<file path="src/rtl/xor_encrypt_packer.sv">
// Packs a 32-bit valid/ready word stream into zero-padded blocks for xor_encrypt.
// Each finished block is presented on code/key with a one-cycle valid_out strobe.
module packer_lane #(
    parameter int WORD_W = 32
) (
    input  logic [WORD_W-1:0] stage_word,
    input  logic [WORD_W-1:0] in_data,
    input  logic              sel,
    input  logic              keep,
    output logic [WORD_W-1:0] word
);
    always_comb begin
        word = '0;
        if (sel)       word = in_data;
        else if (keep) word = stage_word;
    end
endmodule

module xor_encrypt_packer #(
    parameter int WORD_W  = 32,
    parameter int BLOCK_W = 256,
    parameter int KEY_W   = 8
) (
    input  logic               clk,
    input  logic               rst_n,
    input  logic               en,
    input  logic [KEY_W-1:0]   key_in,
    input  logic               in_valid,
    output logic               in_ready,
    input  logic [WORD_W-1:0]  in_data,
    input  logic               in_last,
    output logic [BLOCK_W-1:0] code,
    output logic [KEY_W-1:0]   key,
    output logic               valid_out,
    output logic [3:0]         pad_words,
    output logic [15:0]        blk_cnt
);
    localparam int WORDS = BLOCK_W / WORD_W;
    localparam int IDX_W = (WORDS > 1) ? $clog2(WORDS) : 1;
    localparam logic [IDX_W-1:0] LAST_IDX = IDX_W'(WORDS - 1);
    localparam logic [3:0]       PAD_MAX  = 4'(WORDS - 1);

    typedef enum logic {IDLE, FILL} state_t;

    state_t                        state, state_nxt;
    logic [IDX_W-1:0]              idx, idx_nxt;
    logic [KEY_W-1:0]              key_stage;
    logic [WORDS-1:0][WORD_W-1:0]  stage;
    logic [WORDS-1:0][WORD_W-1:0]  merged;
    logic [WORDS-1:0]              sel, keep;
    logic                          accept, done;

    assign in_ready = en;
    assign accept   = in_valid && en;
    assign done     = accept && (idx == LAST_IDX || in_last);

    for (genvar w = 0; w < WORDS; w++) begin : g_sel
        assign sel[w]  = (idx == IDX_W'(w));
        assign keep[w] = (IDX_W'(w) < idx);
    end

    // Merged view: staged words below idx, the incoming word at idx, zeros above.
    packer_lane #(.WORD_W(WORD_W)) u_lane [WORDS-1:0] (
        .stage_word (stage),
        .in_data    (in_data),
        .sel        (sel),
        .keep       (keep),
        .word       (merged)
    );

    always_comb begin
        state_nxt = state;
        idx_nxt   = idx;
        if (done) begin
            state_nxt = IDLE;
            idx_nxt   = '0;
        end else if (accept) begin
            state_nxt = FILL;
            idx_nxt   = idx + 1'b1;
        end
    end

    always_ff @(posedge clk or negedge rst_n) begin
        if (!rst_n) begin
            state <= IDLE;
            idx   <= '0;
        end else begin
            state <= state_nxt;
            idx   <= idx_nxt;
        end
    end

    always_ff @(posedge clk or negedge rst_n) begin
        if (!rst_n) begin
            stage     <= '0;
            key_stage <= '0;
        end else if (done) begin
            stage <= '0;
        end else if (accept) begin
            stage[idx] <= in_data;
            if (state == IDLE) key_stage <= key_in;
        end
    end

    always_ff @(posedge clk or negedge rst_n) begin
        if (!rst_n) begin
            code      <= '0;
            key       <= '0;
            valid_out <= 1'b0;
            pad_words <= '0;
            blk_cnt   <= '0;
        end else begin
            valid_out <= done;
            if (done) begin
                code      <= merged;
                // A single-word block never latched key_stage, so take key_in directly.
                key       <= (state == IDLE) ? key_in : key_stage;
                pad_words <= PAD_MAX - 4'(idx);
                blk_cnt   <= blk_cnt + 16'd1;
            end
        end
    end
endmodule

</file>
<file path="config.mk">
export PLATFORM = asap7
export DESIGN_NAME = xor_encrypt_packer
export DESIGN_NICKNAME = d
export VERILOG_FILES = /design/src/rtl/xor_encrypt_packer.sv
export SDC_FILE = /design/constraint.sdc
export NUM_CORES = 1
export LEC_CHECK = 0
export ABC_AREA = 1
export ABC_CLOCK_PERIOD_IN_PS = 430
export BUFFER_PORTS_ARGS = -buffer_cell BUFx2_ASAP7_75t_R
export CORE_MARGIN = 1
export CORE_UTILIZATION = 25
export CORNER = WC
export CTS_CLUSTER_DIAMETER = 50
export CTS_CLUSTER_SIZE = 25
export DETAILED_ROUTE_END_ITERATION = 10
export PLACE_DENSITY = 0.46
export RECOVER_POWER = 25
export SYNTH_ARGS = -nofsm -noshare
export SYNTH_HDL_FRONTEND = slang
export SYNTH_SLANG_ARGS = --single-unit
</file>
<file path="constraint.sdc">
# times in ps, capacitances in fF
create_clock -name clk -period 430 [get_ports clk]
set_clock_uncertainty 5 [all_clocks]
set_input_delay 21.5 -clock clk [delete_from_list [all_inputs] [get_ports clk]]
set_output_delay 21.5 -clock clk [all_outputs]
set_load 0.5 [all_outputs]
</file>
==> results_dict.tcl <==
set metrics [dict create \
    hold_class "input pin to register" \
    worstMarginPinSlew_ps 394.5 \
    clk_pin_slew_worst_paths_ps 28 \
    core_area_mm2 0.001539 \
    crit_path_end_kind "register" \
    rows 145 \
    grt_overflow 0 \
    area_delta_synth_final_pct 22.90 \
    ios 331 \
    setup_viol 47 \
    p_per_area_mw_per_mm2 4911 \
    hold_end "code[243]" \
    synth_cells 2668 \
    die_area_mm2 0.001712 \
    post-route-util_pct 30.94 \
    fin_nets 3749 \
    r2r-start "idx[0]" \
    pwr-share-seq_pct 41.6 \
    fp.dieW_um 41.37 \
    dp_cells 3868 \
    cts_buffers 24 \
    multiInputGateArea_um2 158.3 \
    clk_path_buf_depth 3 \
    slew_headroom_pct -23.27 \
    hold_path_startpoint "in_data[19]" \
    hold_viol_final 0 \
    whs_path_depth 3 \
    worst_path_max_delay_cell "DFFASRHQNx1" \
    cts_tree "built" \
    clkPwrFrac_pct 28.7 \
    fmax_mhz 2261 \
    cts_root_buf "BUFx8" \
    start_kind "register" \
    r2r-end "stage[11]" \
    yosysSeqAreaShare_pct 50.87 \
    reg2reg_slack_ps -12 \
    synth_warnings 1 \
    cts.sink_count 520 \
    violations "slew limit, setup timing" \
    seq_area_um2 197.1 \
    portBuffers 329 \
    setup_ws_ps -12.29 \
    cts-htree-levels 1 \
    crit_path_max_fanout 6 \
    grt_max_degree 65 \
    p_sw_share_pct 36.36 \
    dr.pass1.iters 4 \
    arrival_ps 541 \
    via_count 28130 \
    dp_hpwl_um 8044 \
    n_antenna_cell 0 \
    synth_seq_cells 520 \
    ys_types 28 \
    fin_crit_sh_pct 102.9 \
    drive_above_1_share_pct 23.38 \
    path_common_cell "BUFx6f" \
    internal_power_w 0.001483 \
    grt_first_pass_wirelength_um 16940 \
    share_comb_of_total_power_pct 29.6 \
    viasPerCell 6.916 \
    place_congestion 0.5406 \
    drtIter0Drc 420 \
    grt.total_usage_pct 8.341 \
    finalWirelength_um 12300 \
    stdcell_count 4067 \
    synthesis.area_um2 387.5 \
    setup_tns_ps -332.6 \
    worstPathRequired_ps 528 \
    status "finished, violations left" \
    finalHoldWorstSlack_ps 7.853 \
    initial_core_util_pct 25.18 \
    vdd_drop_max_v 0.002888 \
    rsz0062_at_grt "true" \
    die_h_um 41.37 \
    drv_cap 0 \
    crit_type "register to register" \
    first_global_vias 23870 \
    p_switching_w 0.0008504 \
    r2r_cells 7 \
    fill_cells 7397 \
    ant_nets 0 \
    wire_per_inst_um 3.023 \
    period_minus_slack_ps 442.3 \
    power_leakage_nw 5417 \
    drc 0 \
    clk_latency_ps 147 \
    syn_area_per_cell_um2 0.1452 \
    maxSlewViolCount 140 \
    slowest_delay_ps 112 \
    path_cells "BUFx3 -> NAND2x2 -> NOR2x2 -> BUFx6f -> AO21x2 -> BUFx6f -> OAI21x1" \
]
power groups by stage:
stage	clock (W)	sequential (W)	combinational [W]
CTS	0.000689	0.000973	0.000677
global route	0.000719	0.000981	0.000742
finish	0.000672	0.000974	0.000693
detailed placement	0	0.000991	0.000643
floorplan	0	0.000981	0.000423
global placement	0	0.000991	0.000643
critical path: cells and delay by family (launching register included):
| family | cells | cell delay, ps |
|---|---|---|
| AND/OR/NAND/NOR | 2 | 64 |
| flip-flops | 1 | 112 |
| buffers and inverters | 3 | 131 |
| AO/OA/AOI/OAI | 2 | 81 |
sequential cells by signal, summed over array words and instances, names as in the netlist:
| name | flops |
|---|---|
| key | 8 |
| stage | 224 |
| valid_out | 1 |
| blk_cnt | 16 |
| idx | 3 |
| code | 256 |
| pad_words | 3 |
| state | 1 |
| key_stage | 8 |
what timing repair did:
item | in CTS | in global routing
endpoints found under the setup margin | 251 | 385
setup buffers | 4 | 44
hold buffers | 109 | 0
pin swaps | 2 | 6
cloned | 4 | 13
hold endpoints to repair | 743 | 0
Yosys cell counts (all sizes together):
cell type  instances  area, um^2
OAI22             65       9.477
AO21             243       21.26
NAND2            261       22.89
DFFASRHQN        520       197.1
OAI21            263       30.68
XOR2               8       1.283
AO22              33       4.330
INV              364       15.98
AND2              75       6.561
NOR3               7       1.123
TIEHI              1     0.04374
AOI211             1      0.1750
OA21               4      0.4082
AND3               5      0.4374
AOI21            139       16.21
BUF              212       18.56
AOI22              2      0.2916
OR3               64       5.599
TIELO              1     0.04374
NOR2             400       35.05
stage by stage:
| stage | setup slack [ps] | total power [W] | cell area (um^2) |
|---|---|---|---|
| after floorplan | -12.45 | 0.001404 | 412.0 |
| after global placement | -4.590 | 0.001634 | 447.5 |
| after detailed placement | -11.59 | 0.001634 | 447.5 |
| after CTS | -8.212 | 0.002339 | 465.6 |
| after global routing | -22.12 | 0.002442 | 476.3 |
| final | -12.29 | 0.002339 | 476.3 |
cell families after synthesis:
family | synth area share (%)
flops | 50.87
simple gates | 18.49
buf+inv | 8.913
compound gates | 21.37
xor+xnor | 0.3311
other cells | 0.02257
cell type report:
type                            count  share of cell area (%)
Multi-Input combinational cell   1570                   33.23
Clock inverter                      1                 0.01837
Clock buffer                       25                   1.592
Inverter                          364                   3.389
Tie cell                          521                   4.785
Sequential cell                   520                   41.39
Tap cell                          363                   2.223
Timing Repair Buffer              703                   13.37
layer usage:
metal  GRT usage [%]  routed length (um)  part of all wire [%]  vias to the layer above
M3             16.33                5732                    47                     1271
M4             2.068                 988                   8.0                      213
M1                 -                   -                     -                     9902
M5            0.9224                 197                   1.6                        0
M6                 0                   0                     0                        0
M2             21.40                5378                    44                    16740
M7                 0                   0                     0                        -
layout by cell type (no fill, tap or decap), types with 3 or more instances in the layout:
| master | count |
|---|---|
| BUFx2 | 539 |
| INVx2 | 3 |
| BUFx8 | 4 |
| AO21x1 | 240 |
| AO21x2 | 3 |
| NOR2x2 | 13 |
| TIEHIx1 | 520 |
| NAND2x2 | 24 |
| OA21x2 | 4 |
| DFFASRHQNx1 | 520 |
| AND2x2 | 68 |
| AND2x4 | 7 |
| OAI22x1 | 65 |
| BUFx12f | 25 |
| BUFx6f | 70 |
| NOR2x1 | 387 |
| OR3x1 | 64 |
| NAND2x1 | 237 |
| BUFx5 | 3 |
| AND3x1 | 4 |
| OAI21x1 | 263 |
| BUFx16f | 24 |
| AOI21x1 | 139 |
| BUFx10 | 4 |
| XOR2x2 | 8 |
| INVx1 | 355 |
| NOR3x1 | 7 |
| BUFx3 | 42 |
| AO22x1 | 33 |
| INVx3 | 6 |
| BUFx4f | 15 |
worst max path at each step:
| stage | from | to | cells past startpoint |
|---|---|---|---|
| floorplan | idx[1] | stage[129] | 8 |
| global placement | idx[1] | stage[146] | 7 |
| detailed placement | idx[0] | stage[136] | 7 |
| CTS | idx[0] | stage[11] | 7 |
| global route | idx[0] | stage[20] | 7 |
| finish | idx[0] | stage[11] | 7 |
(Power assumes the default switching activity.)
